### src/rtl/keypad_scan_ctrl.sv
// 4x3 keypad scanner: row sequencing, column synchronizer, press/release debounce and two-digit history.
// Optional feature macro KEYPAD_STAR_HASH_EN: when defined, * and # register as 4'hE / 4'hF.
module keypad_scan_ctrl #(
    parameter int ROW_DWELL    = 256,
    parameter int DEBOUNCE_CNT = 50000
) (
    input  logic       int_osc,
    input  logic       reset,
    input  logic [2:0] col,
    output logic [3:0] r_sel,
    output logic       key_valid,
    output logic [3:0] key_code,
    output logic [3:0] digit_new,
    output logic [3:0] digit_old
);

    localparam int CNT_MAX = (ROW_DWELL > DEBOUNCE_CNT) ? ROW_DWELL : DEBOUNCE_CNT;
    localparam int CW      = $clog2(CNT_MAX) + 1;
    localparam logic [CW-1:0] DWELL_LAST = CW'(ROW_DWELL - 1);
    localparam logic [CW-1:0] DEB_LAST   = CW'(DEBOUNCE_CNT - 1);
    localparam logic [CW-1:0] CNT_ONE    = CW'(1);

`ifdef KEYPAD_STAR_HASH_EN
    localparam logic STAR_HASH_EN = 1'b1;
`else
    localparam logic STAR_HASH_EN = 1'b0;
`endif

    typedef enum logic [1:0] {
        ST_SCAN     = 2'd0,
        ST_DEBOUNCE = 2'd1,
        ST_HELD     = 2'd2,
        ST_RELEASE  = 2'd3
    } state_t;

    state_t        state_q, state_d;
    logic [CW-1:0] cnt_q, cnt_d;
    logic [1:0]    row_q, row_d;
    logic [2:0]    pat_q, pat_d;
    logic [3:0]    r_sel_q, r_sel_d;
    logic          key_valid_q, key_valid_d;
    logic [3:0]    key_code_q, key_code_d;
    logic [3:0]    digit_new_q, digit_new_d;
    logic [3:0]    digit_old_q, digit_old_d;
    logic [2:0]    sync1_q;
    logic [2:0]    col_s_q;

    logic          col_pressed_s;
    logic          col_idle_s;
    logic [1:0]    cap_col_s;
    logic [3:0]    cap_code_s;
    logic          cap_is_sym_s;
    logic          reg_en_s;

    function automatic logic [1:0] first_low_col(input logic [2:0] pat);
        logic [1:0] c;
        if (!pat[0]) begin
            c = 2'd0;
        end else if (!pat[1]) begin
            c = 2'd1;
        end else begin
            c = 2'd2;
        end
        return c;
    endfunction

    function automatic logic [3:0] key_map(input logic [1:0] row, input logic [1:0] c);
        logic [3:0] code;
        case ({row, c})
            4'b00_00: code = 4'h1;
            4'b00_01: code = 4'h2;
            4'b00_10: code = 4'h3;
            4'b01_00: code = 4'h4;
            4'b01_01: code = 4'h5;
            4'b01_10: code = 4'h6;
            4'b10_00: code = 4'h7;
            4'b10_01: code = 4'h8;
            4'b10_10: code = 4'h9;
            4'b11_00: code = 4'hE;
            4'b11_01: code = 4'h0;
            4'b11_10: code = 4'hF;
            default:  code = 4'h0;
        endcase
        return code;
    endfunction

    function automatic logic [3:0] row_drive(input logic [1:0] row);
        logic [3:0] drv;
        case (row)
            2'd0:    drv = 4'b1110;
            2'd1:    drv = 4'b1101;
            2'd2:    drv = 4'b1011;
            2'd3:    drv = 4'b0111;
            default: drv = 4'b1110;
        endcase
        return drv;
    endfunction

    assign col_pressed_s = ~(&col_s_q);
    assign col_idle_s    = &col_s_q;
    assign cap_col_s     = first_low_col(pat_q);
    assign cap_code_s    = key_map(row_q, cap_col_s);
    // * sits in column 0 and # in column 2 of the bottom row; only 0 (column 1) is a digit there.
    assign cap_is_sym_s  = (row_q == 2'd3) && (cap_col_s != 2'd1);
    assign reg_en_s      = STAR_HASH_EN || !cap_is_sym_s;

    // Two-flop synchronizer for the asynchronous column inputs; idles high like the pull-ups.
    always_ff @(posedge int_osc or posedge reset) begin
        if (reset) begin
            sync1_q <= 3'b111;
            col_s_q <= 3'b111;
        end else begin
            sync1_q <= col;
            col_s_q <= sync1_q;
        end
    end

    // State, counter, row and output registers.
    always_ff @(posedge int_osc or posedge reset) begin
        if (reset) begin
            state_q     <= ST_SCAN;
            cnt_q       <= '0;
            row_q       <= 2'd0;
            pat_q       <= 3'b111;
            r_sel_q     <= 4'b1110;
            key_valid_q <= 1'b0;
            key_code_q  <= 4'h0;
            digit_new_q <= 4'h0;
            digit_old_q <= 4'h0;
        end else begin
            state_q     <= state_d;
            cnt_q       <= cnt_d;
            row_q       <= row_d;
            pat_q       <= pat_d;
            r_sel_q     <= r_sel_d;
            key_valid_q <= key_valid_d;
            key_code_q  <= key_code_d;
            digit_new_q <= digit_new_d;
            digit_old_q <= digit_old_d;
        end
    end

    // Next-state logic for the scan / debounce / held / release sequence.
    always_comb begin
        state_d     = state_q;
        cnt_d       = cnt_q;
        row_d       = row_q;
        pat_d       = pat_q;
        r_sel_d     = r_sel_q;
        key_valid_d = 1'b0;
        key_code_d  = key_code_q;
        digit_new_d = digit_new_q;
        digit_old_d = digit_old_q;

        case (state_q)
            ST_SCAN: begin
                if (cnt_q == DWELL_LAST) begin
                    cnt_d = '0;
                    if (col_pressed_s) begin
                        pat_d   = col_s_q;
                        state_d = ST_DEBOUNCE;
                    end else begin
                        row_d   = row_q + 2'd1;
                        r_sel_d = row_drive(row_q + 2'd1);
                    end
                end else begin
                    cnt_d = cnt_q + CNT_ONE;
                end
            end
            ST_DEBOUNCE: begin
                if (col_s_q != pat_q) begin
                    state_d = ST_SCAN;
                    cnt_d   = '0;
                end else if (cnt_q == DEB_LAST) begin
                    state_d = ST_HELD;
                    cnt_d   = '0;
                    if (reg_en_s) begin
                        key_valid_d = 1'b1;
                        key_code_d  = cap_code_s;
                        digit_old_d = digit_new_q;
                        digit_new_d = cap_code_s;
                    end else begin
                        key_valid_d = 1'b0;
                    end
                end else begin
                    cnt_d = cnt_q + CNT_ONE;
                end
            end
            ST_HELD: begin
                if (col_idle_s) begin
                    state_d = ST_RELEASE;
                    cnt_d   = '0;
                end else begin
                    state_d = ST_HELD;
                end
            end
            ST_RELEASE: begin
                if (!col_idle_s) begin
                    state_d = ST_HELD;
                    cnt_d   = '0;
                end else if (cnt_q == DEB_LAST) begin
                    state_d = ST_SCAN;
                    cnt_d   = '0;
                    row_d   = row_q + 2'd1;
                    r_sel_d = row_drive(row_q + 2'd1);
                end else begin
                    cnt_d = cnt_q + CNT_ONE;
                end
            end
            default: begin
                state_d = ST_SCAN;
                cnt_d   = '0;
            end
        endcase
    end

    assign r_sel     = r_sel_q;
    assign key_valid = key_valid_q;
    assign key_code  = key_code_q;
    assign digit_new = digit_new_q;
    assign digit_old = digit_old_q;

endmodule
### config.mk
export PLATFORM = asap7
export DESIGN_NAME = keypad_scan_ctrl
export DESIGN_NICKNAME = d
export VERILOG_FILES = /design/src/rtl/keypad_scan_ctrl.sv
export SDC_FILE = /design/constraint.sdc
export NUM_CORES = 1
export LEC_CHECK = 0
export ABC_AREA = 1
export CAP_MARGIN = 20
export CORE_UTILIZATION = 30
export CORNER = TC
export DETAILED_ROUTE_END_ITERATION = 8
export DONT_BUFFER_PORTS = 1
export GPL_TIMING_DRIVEN = 0
export PLACE_DENSITY = 0.55
export SLEW_MARGIN = 20
export SYNTH_ARGS = -nofsm -noshare
export SYNTH_HDL_FRONTEND = slang
export SYNTH_SLANG_ARGS = --single-unit
export TNS_END_PERCENT = 5
### constraint.sdc
# times in ps, capacitances in fF
create_clock -name int_osc -period 260 [get_ports int_osc]
set_input_delay 26 -clock int_osc [delete_from_list [all_inputs] [get_ports int_osc]]
set_output_delay 26 -clock int_osc [all_outputs]
set_load 5 [all_outputs]
==> impl_results.md, run 1 <==
- Tmin final: 268.6 ps
- Initial Utilization: 0.3089
- Via density per instance: 5.424
- Leakage power figure: 44.44 nW
- Clock tree from TritonCTS: built
- Startpoint type of the worst setup path: register
- Global router's overall resource usage: 0.04638
- Count of max-cap constraint violations: 0
- Type of the worst setup path: reg -> reg
- Endpoint class of the critical path: register
- DRC violations left: 0
- Cell area after placement: 45.56 um2
- Number of distinct library cells after synthesis: 25
- Total number of yosys warnings: 1
- Final antenna-violating net count: 0
- Number of synthesized register bits: 43
- Combined area of the multi-input logic cells: roughly 22 um2
- Hold WC Path Type: in -> reg
- Leading cell types in the layout, fill and taps excluded: DFFASRHQNx1_ASAP7_75t_R, TIEHIx1_ASAP7_75t_R, NAND2x1_ASAP7_75t_R
- Tcrit/Tclk final: 1.033
- Cell total after placement: between 400 and 500
- Clock Latency Late Sink: 59 ps
- Largest driver fanout on the critical path: 10
- Number of I/O pins: 22
- PD cells: 5159 mW/mm2
- Endpoints failing hold: 0
- Sequential share of the synthesized area: 0.4009
- Horizontal extent of the die: 13.64 um
- Highest Clock Rate: roughly 3700 MHz
- Final Wtd Congestion: 0.5204
- Gr ovfl total: 0
- Setup clock skew after layout: between 4 and 5 ps
- HPWL after detailed placement: 488.1 um
- Final Total Pwr: 267.1 uW
- Post-Route WL: 658 um
- Number of fillers in the final layout: 685
- Cell Count, Final, Fillers Out: 481
- Least-Margin Pin Slew: 73.70 ps
- Vias post-DR: 2,609
- Bufs on Longest Clock Path: 2
- Pins over their slew limit: 0
- Detailed-router iteration count before antenna repair: 3
- Post-Syn Area per Cell: 0.1393 um2
- Global-route wire length before repair: 1091 um
- Area occupied by registers: 16.30 um2
- Y dimension of the die: ~14 um
- Smallest setup slack after layout: -8.550 ps
- Number of sinks handled by clock tree synthesis: 43
- Core box area: 131.7 um2
- Buffer type at the clock tree root: BUFx4_ASAP7_75t_R
- Number of cell rows: 42
- Input/output buffers: 0
- Number of buffers inserted during clock tree synthesis: 5
- Synthesized instance count: approximately 300
- CTS clock-pin slew for the worst setup and hold paths: 25 ps
- Area of all placed cells without fillers: slightly above 50 um2
- Worst voltage drop across the vdd grid: 0.002311 V
- Routed wire per std cell: approximately 1.4 um
- Arrival time at the worst endpoint: roughly 310 ps
- Htree depth: 2
- Share of post-route cells with drive strength above 1: 0.3174
- Number of setup violations in the final report: 22
- Die Area: 186.1 um2
- Number of DRC violations after detailed-routing iteration 0: 23
- Number of diodes: 0
- Unrepaired setup endpoints after global routing: yes
- Worst max-slew margin expressed relative to the limit: 0.7697
- Failing checks: setup timing
- Layout overhead on the synthesized area: 27.32%
- Netlist Area Pre-Place: 40.66 um2
- Number of global-route vias before repair: around 2,500
- Status: finished, violations left
- Largest net degree at the start of global routing: 23
- Number of nets at the end of the flow: 401
- CP required: roughly 300 ps
layer usage:
| metal | vias up | global-route usage | wire length [um] |
|---|---|---|---|
| M1 | 1081 | - | - |
| M2 | 1455 | 0.1028 | 279 |
| M3 | 60 | 0.09298 | 324 |
| M4 | 13 | 0.01378 | 34 |
| M5 | 0 | 0.01668 | 20 |
| M6 | 0 | 0 | 0 |
| M7 | - | 0 | 0 |
critical path, cell delays in order, from the launching register on:
cell	delay, ps
DFFASRHQNx1_ASAP7_75t_R	84
BUFx3_ASAP7_75t_R	32
XNOR2x2_ASAP7_75t_R	28
AND3x1_ASAP7_75t_R	27
NAND3x1_ASAP7_75t_R	16
BUFx6f_ASAP7_75t_R	27
OA21x2_ASAP7_75t_R	27
NOR2x1_ASAP7_75t_R	10
cell type report:
class	instances	area share
flip-flops and latches	43	0.3148
plain buffers	9	0.01605
clock buffers	6	0.01380
multi-input cells	193	0.4255
repair buffers	55	0.1003
clock inverters	2	0.003379
inverters	46	0.04252
well taps	84	0.04731
tie cells	43	0.03633
sequential cells by signal, summed over array words and instances (netlist names):
signal and cells:
pat_q 3, sync1_q 3, r_sel 4, cnt_q 17, col_s_q 3, digit_new 4
state_q 2, row_q 2, key_valid 1, digit_old 4
worst paths after layout:
check	from	end	slack [ps]	cells after the start
setup / recovery	col_s_q[2]	digit_new[1]	-9	7
hold / removal	col[0]	sync1_q[0]	17	4
setup reg to reg	col_s_q[2]	digit_new[1]	-9	7
hold reg to reg	sync1_q[1]	col_s_q[1]	46	1
max in group asynchronous	reset	r_sel[3]	151	7
min in group asynchronous	reset	sync1_q[1]	19	5
power by group:
group	internal (mW)	switching (mW)	leakage [nW]
registers	0.117	0.00116	6.48
logic	0.00998	0.0140	36.9
clock network	0.0551	0.0698	1.11
cell usage after synthesis (all sizes together):
cell type | number | area share
INV | 46 | 0.051
NAND2 | 45 | 0.10
DFFASRHQN | 43 | 0.40
NOR2 | 29 | 0.067
OAI21 | 29 | 0.083
NAND3 | 15 | 0.059
AO21 | 14 | 0.030
XOR2 | 12 | 0.047
AOI21 | 11 | 0.032
NOR3 | 10 | 0.039
BUF | 9 | 0.017
AND2 | 7 | 0.015
OA21 | 7 | 0.018
OR2 | 3 | 0.0065
OR4 | 3 | 0.0075
XNOR2 | 3 | 0.012
AND3 | 2 | 0.0043
AND4 | 1 | 0.0025
OA22 | 1 | 0.0036
OR3 | 1 | 0.0022
TIEHI | 1 | 0.0011
per-stage QoR:
step                hold slack (ps)  setup slack (ps)    util  TNS [ps]
finish                        16.59            -8.550  0.3932    -110.9
global route                  12.41            -19.40  0.3932    -410.5
CTS                          0.3787            -14.91  0.3832    -263.8
detailed placement            15.68            -64.68  0.3461     -1527
global placement              15.68            -61.84  0.3415     -1583
floorplan                     15.62            -31.27       -    -681.1
cells by family after synthesis:
logic type	after synthesis	synth area share
AO/OA/AOI/OAI	62	0.1660
XOR/XNOR	15	0.05916
buffers and inverters	55	0.06848
flip-flops	43	0.4009
other	1	0.001076
AND/OR/NAND/NOR	116	0.3044
repair_timing:
| action | CTS | global route |
|---|---|---|
| setup endpoints to repair | 37 | 35 |
| hold buffers | 15 | 1 |
| endpoints found under the hold margin | 35 | 3 |
| pin swaps | 14 | 15 |
| resized for setup | 12 | 6 |
| setup buffers | 26 | 11 |
Power figures use the tool's default switching activity.
==> run 2: changes to the inputs <==
- CORE_ASPECT_RATIO: unset -> 0.6
==> run 2 against run 1 <==
The run still ends with setup timing unresolved. Utilization down 1.6 points. Final cell count down 5.6%. Clock skew down 0.87 ps. Maximum frequency down 1.5%. Worst setup slack worse by 4.1 ps. Non-clock buffer count down 9.
==> impl_results.md, run 2 (synthesis results as in run 1) <==
- Pins over their slew limit: 0
- Number of I/O pins: 22
- Htree depth: 2
- Tcrit/Tclk final: 1.049
- Layout overhead on the synthesized area: 23.73%
- CP required: 300 ps
- Status: finished, violations left
- Smallest setup slack after layout: -12.68 ps
- DRC violations left: 0
- Number of setup violations in the final report: 26
- Final antenna-violating net count: 0
- PD cells: 5300 mW/mm2
- Unrepaired setup endpoints after global routing: yes
- Number of diodes: 0
- Bufs on Longest Clock Path: 2
- CTS clock-pin slew for the worst setup and hold paths: 27 ps
- Initial Utilization: 0.3051
- Number of DRC violations after detailed-routing iteration 0: 48
- Core box area: 133.3 um2
- Share of post-route cells with drive strength above 1: 0.2912
- Number of nets at the end of the flow: approximately 400
- Endpoints failing hold: 0
- Detail Route M3 WL: a little over 300 um
- Die Area: 187.6 um2
- Number of buffers inserted during clock tree synthesis: 5
- Wire length on M4: 44 um
- Number of sinks handled by clock tree synthesis: between 40 and 50
- Largest driver fanout on the critical path: 7
- Global-route wire length before repair: roughly 1200 um
- Number of cell rows: 33
- Tmin final: approximately 270 ps
- Setup clock skew after layout: 4.114 ps
- Highest Clock Rate: roughly 3700 MHz
- Y dimension of the die: between 10 and 15 um
- Routed wire per std cell: roughly 1.6 um
- Worst slack at placement: -68.86 ps
- Number of flip-flops under the largest register name: 17
- Count of max-cap constraint violations: 0
- Detailed-router iteration count before antenna repair: 2
- Gr ovfl total: 0
- Least-Margin Pin Slew: 79.05 ps
- TNS Setup: -168.0 ps
- Horizontal extent of the die: roughly 17 um
- Worst voltage drop across the vdd grid: 0.002795 V
- Clock tree from TritonCTS: built
- Endpoint class of the critical path: register
- Buffer type at the clock tree root: BUFx4_ASAP7_75t_R
- Arrival time at the worst endpoint: 313 ps
- Startpoint type of the worst setup path: register
- Failing checks: setup timing
- HPWL after detailed placement: 538 um
- Wire length on M2: 354 um
- Hold WC Path Type: in -> async
- Final Wtd Congestion: 0.5520
- Worst max-slew margin expressed relative to the limit: 0.7530
- Global router's overall resource usage: 0.04975
- Clock Latency Late Sink: 59 ps
- Via density per instance: 5.980
- Core utilization of the finished layout: 0.3775
- Largest net degree at the start of global routing: 21
- Leading cell types in the layout, fill and taps excluded: DFFASRHQNx1_ASAP7_75t_R, TIEHIx1_ASAP7_75t_R, NAND2x1_ASAP7_75t_R
- Type of the worst setup path: reg -> reg
- Leakage power figure: ~42 nW
- Vias post-DR: 2,715
- Register with the highest flop count: cnt_q
- Input/output buffers: 0
- Post-Route WL: 727 um
- Number of global-route vias before repair: 2,418
- Final Total Pwr: 266.7 uW
==> run 2: cell type report <==
cell class                 count  area, um2
buffer                         9     0.7727
clock buffer                   7     0.7873
clock inverter                 1    0.08748
fill                         643      82.96
inverter                      46      2.216
multi-input combinational    193      21.91
sequential                    43      16.30
tap                           66      1.925
tie                           43      1.881
timing repair buffer          46      4.432
==> run 2: layer usage <==
layer	track usage	up-vias	part of all wire
M1	-	1063	-
M2	0.1348	1558	0.49
M3	0.08054	75	0.43
M4	0.01749	19	0.061
M5	0.01344	0	0.023
M6	0	0	0
M7	0	-	0
==> run 2: worst paths after layout <==
kind / startpoint / slack [ps] / end / cells after the start
setup / recovery: cnt_q[0] / -13 / cnt_q[14] / 9
hold / removal: reset / 15 / cnt_q[0] / 5
setup reg to reg: cnt_q[0] / -13 / cnt_q[14] / 9
hold reg to reg: sync1_q[2] / 46 / col_s_q[2] / 1
max in group asynchronous: reset / 172 / r_sel[2] / 6
min in group int_osc: col[2] / 16 / sync1_q[2] / 4
==> run 2: repair_timing <==
item	4_1_cts	5_1_grt
setup buffers	24	3
pin swaps	19	9
setup endpoints to repair	37	35
cloned	1	0
hold endpoints to repair	46	0
gates resized for setup	12	5
hold buffers	16	0
==> run 2: critical path, stage by stage (launching register included) <==
cell	delay, ps
DFFASRHQNx1_ASAP7_75t_R	73
NOR2x2_ASAP7_75t_R	20
NAND2x2_ASAP7_75t_R	25
NOR2x2_ASAP7_75t_R	19
NAND2x1_ASAP7_75t_R	18
OAI21x1_ASAP7_75t_R	25
NAND2x2_ASAP7_75t_R	22
BUFx6f_ASAP7_75t_R	23
INVx6_ASAP7_75t_R	10
OAI21x1_ASAP7_75t_R	13
==> run 2: power by group <==
group | switching [mW] | internal [mW]
logic | 0.0144 | 0.00989
clock network | 0.0677 | 0.0566
registers | 0.000925 | 0.117
==> run 2: through the flow <==
step                instance area (um2)  std cells  hold slack, ps
floorplan                         42.52        334           15.62
global placement                  44.44        400           15.67
detailed placement                45.04        402           15.15
CTS                               49.94        451           13.95
global route                      50.32        454           12.99
finish                            50.32        454           14.90
==> run 3: changes to the inputs <==
- MAX_ROUTING_LAYER: unset -> M5
==> run 3 against run 2 <==
The run still ends with setup timing unresolved. Clock skew is 0.096 ps higher. Sequential share of layout area did not move. Sequential power hardly changed. Global-route usage increased by 1.5 points. Final cell count stayed put. Final area did not move. Flip-flop and latch count stayed put. Total power increased by 0.34%. Hold slack got worse by 0.24 ps. Utilization unchanged. Combinational power about the same.
==> impl_results.md, run 3 (synthesis results as in run 1) <==
- Status: finished, violations left
- Failing checks: setup timing
- Routed wire per std cell: 1.601 um
- Arrival time at the worst endpoint: 313 ps
- Bufs on Longest Clock Path: 2
- R2R cell count: 9
- Worst reg2reg setup slack: -13 ps
- Smallest setup slack after layout: -12.79 ps
- Detailed-router iteration count before antenna repair: 2
- Number of DRC violations after detailed-routing iteration 0: 57
- Vias post-DR: 2,717
- Leakage power figure: 42.30 nW
- Number of buffers inserted during clock tree synthesis: 5
- Global-route wire length before repair: 1184 um
- Endpoint of the worst register-to-register path: cnt_q[15]
- Pins over their slew limit: 0
- Tcrit/Tclk final: 1.049
- CTS clock-pin slew for the worst setup and hold paths: ~27 ps
- Count of max-cap constraint violations: 0
- Number of diodes: 0
- Initial Utilization: 0.3051
- Number of I/O pins: 22
- Final antenna-violating net count: 0
- Leading cell types in the layout, fill and taps excluded: DFFASRHQNx1_ASAP7_75t_R, TIEHIx1_ASAP7_75t_R, NAND2x1_ASAP7_75t_R
- Hold WC Path Type: in -> async
- Worst voltage drop across the vdd grid: 0.002822 V
- Die Area: about 190 um2
- Type of the worst setup path: reg -> reg
- Share of post-route cells with drive strength above 1: 0.2912
- Register with the highest flop count: cnt_q
- PD cells: 5318 mW/mm2
- Worst max-slew margin expressed relative to the limit: 0.7579
- Global router's overall resource usage: 0.06459
- Wire length on M2: roughly 350 um
- Worst slack at placement: -68.98 ps
- Launch instance of the worst register-to-register path: cnt_q[0]
- Highest Clock Rate: 3666 MHz
- Final Wtd Congestion: 0.5610
- Setup clock skew after layout: 4.210 ps
- Horizontal extent of the die: 17.03 um
- Clock Latency Late Sink: 59 ps
- HPWL after detailed placement: 538 um
- Core box area: approximately 130 um2
- Final Total Pwr: 267.6 uW
- Number of cell rows: 33
- Buffer type at the clock tree root: BUFx4_ASAP7_75t_R
- Least-Margin Pin Slew: 77.46 ps
- Detail Route M3 WL: 307 um
- Wire length on M4: 47 um
- Number of flip-flops under the largest register name: 17
- Largest driver fanout on the critical path: 7
- Largest net degree at the start of global routing: 21
- Number of setup violations in the final report: 26
- Startpoint type of the worst setup path: register
- Endpoints failing hold: 0
- Layout overhead on the synthesized area: 23.73%
- DRC violations left: 0
- Clock tree from TritonCTS: built
- Input/output buffers: 0
- Gr ovfl total: 0
- Post-Route WL: just over 700 um
- Tmin final: around 270 ps
- Via density per instance: 5.985
- CP required: between 300 and 400 ps
- Worst Hold Slack: about 15 ps
- Htree depth: 2
- Y dimension of the die: 11.02 um
- Unrepaired setup endpoints after global routing: yes
- Number of sinks handled by clock tree synthesis: 43
- TNS Setup: -170.7 ps
- Number of global-route vias before repair: 2,423
- Number of nets at the end of the flow: 392
- Endpoint class of the critical path: register
## run 3: final cells by class
| type | instances | area (um2) |
|---|---|---|
| Clock inverter | 1 | 0.08748 |
| Clock buffer | 7 | 0.7873 |
| Tie cell | 43 | 1.881 |
| Buffer | 9 | 0.7727 |
| Tap cell | 66 | 1.925 |
| Inverter | 46 | 2.216 |
| Multi-Input combinational cell | 193 | 21.91 |
| Timing Repair Buffer | 46 | 4.432 |
| Sequential cell | 43 | 16.30 |
| Fill cell | 643 | 82.96 |
## run 3: metal layers
layer | part of all wire | vias up | GRT usage
M1 | - | 1063 | -
M3 | 0.42 | 88 | 0.08054
M2 | 0.49 | 1547 | 0.1338
M6 | 0 | 0 | -
M5 | 0.025 | 0 | 0.01388
M7 | 0 | - | -
M4 | 0.065 | 19 | 0.01770
## run 3: worst max-delay path, cell delays in order (launching register included)
cell and delay [ps]:
DFFASRHQNx1_ASAP7_75t_R 73, NOR2x2_ASAP7_75t_R 20, NAND2x2_ASAP7_75t_R 25, NOR2x2_ASAP7_75t_R 19, NAND2x1_ASAP7_75t_R 18, OAI21x1_ASAP7_75t_R 25, NAND2x2_ASAP7_75t_R 22, BUFx6f_ASAP7_75t_R 23
INVx6_ASAP7_75t_R 10, OAI21x1_ASAP7_75t_R 13
## run 3: stage by stage
stage / area [um2] / utilization / instances
floorplan: 42.52 / - / 334
global placement: 44.44 / 0.3334 / 400
detailed placement: 45.04 / 0.3379 / 402
CTS: 49.94 / 0.3747 / 451
global route: 50.32 / 0.3775 / 454
finish: 50.32 / 0.3775 / 454
## run 3: worst max path at each step
stage | end | start | slack, ps
global route | cnt_q[7] | cnt_q[12] | -22
CTS | digit_new[2] | col_s_q[2] | -14
floorplan | cnt_q[14] | cnt_q[0] | -31
finish | cnt_q[15] | cnt_q[0] | -13
detailed placement | cnt_q[15] | cnt_q[0] | -69
global placement | cnt_q[15] | cnt_q[0] | -65
## run 3: repair_timing
action / in CTS / in global routing
hold endpoints to repair: 46 / 0
setup endpoints to repair: 37 / 35
resized for setup: 12 / 5
pin swaps: 19 / 9
setup buffers: 24 / 3
hold buffers: 16 / 0
gates cloned: 1 / 0
## run 3: power by group
group          internal (mW)  leakage [nW]  switching (mW)
combinational        0.00989          34.7          0.0144
clock                 0.0566          1.07          0.0686
sequential             0.117          6.48        0.000929
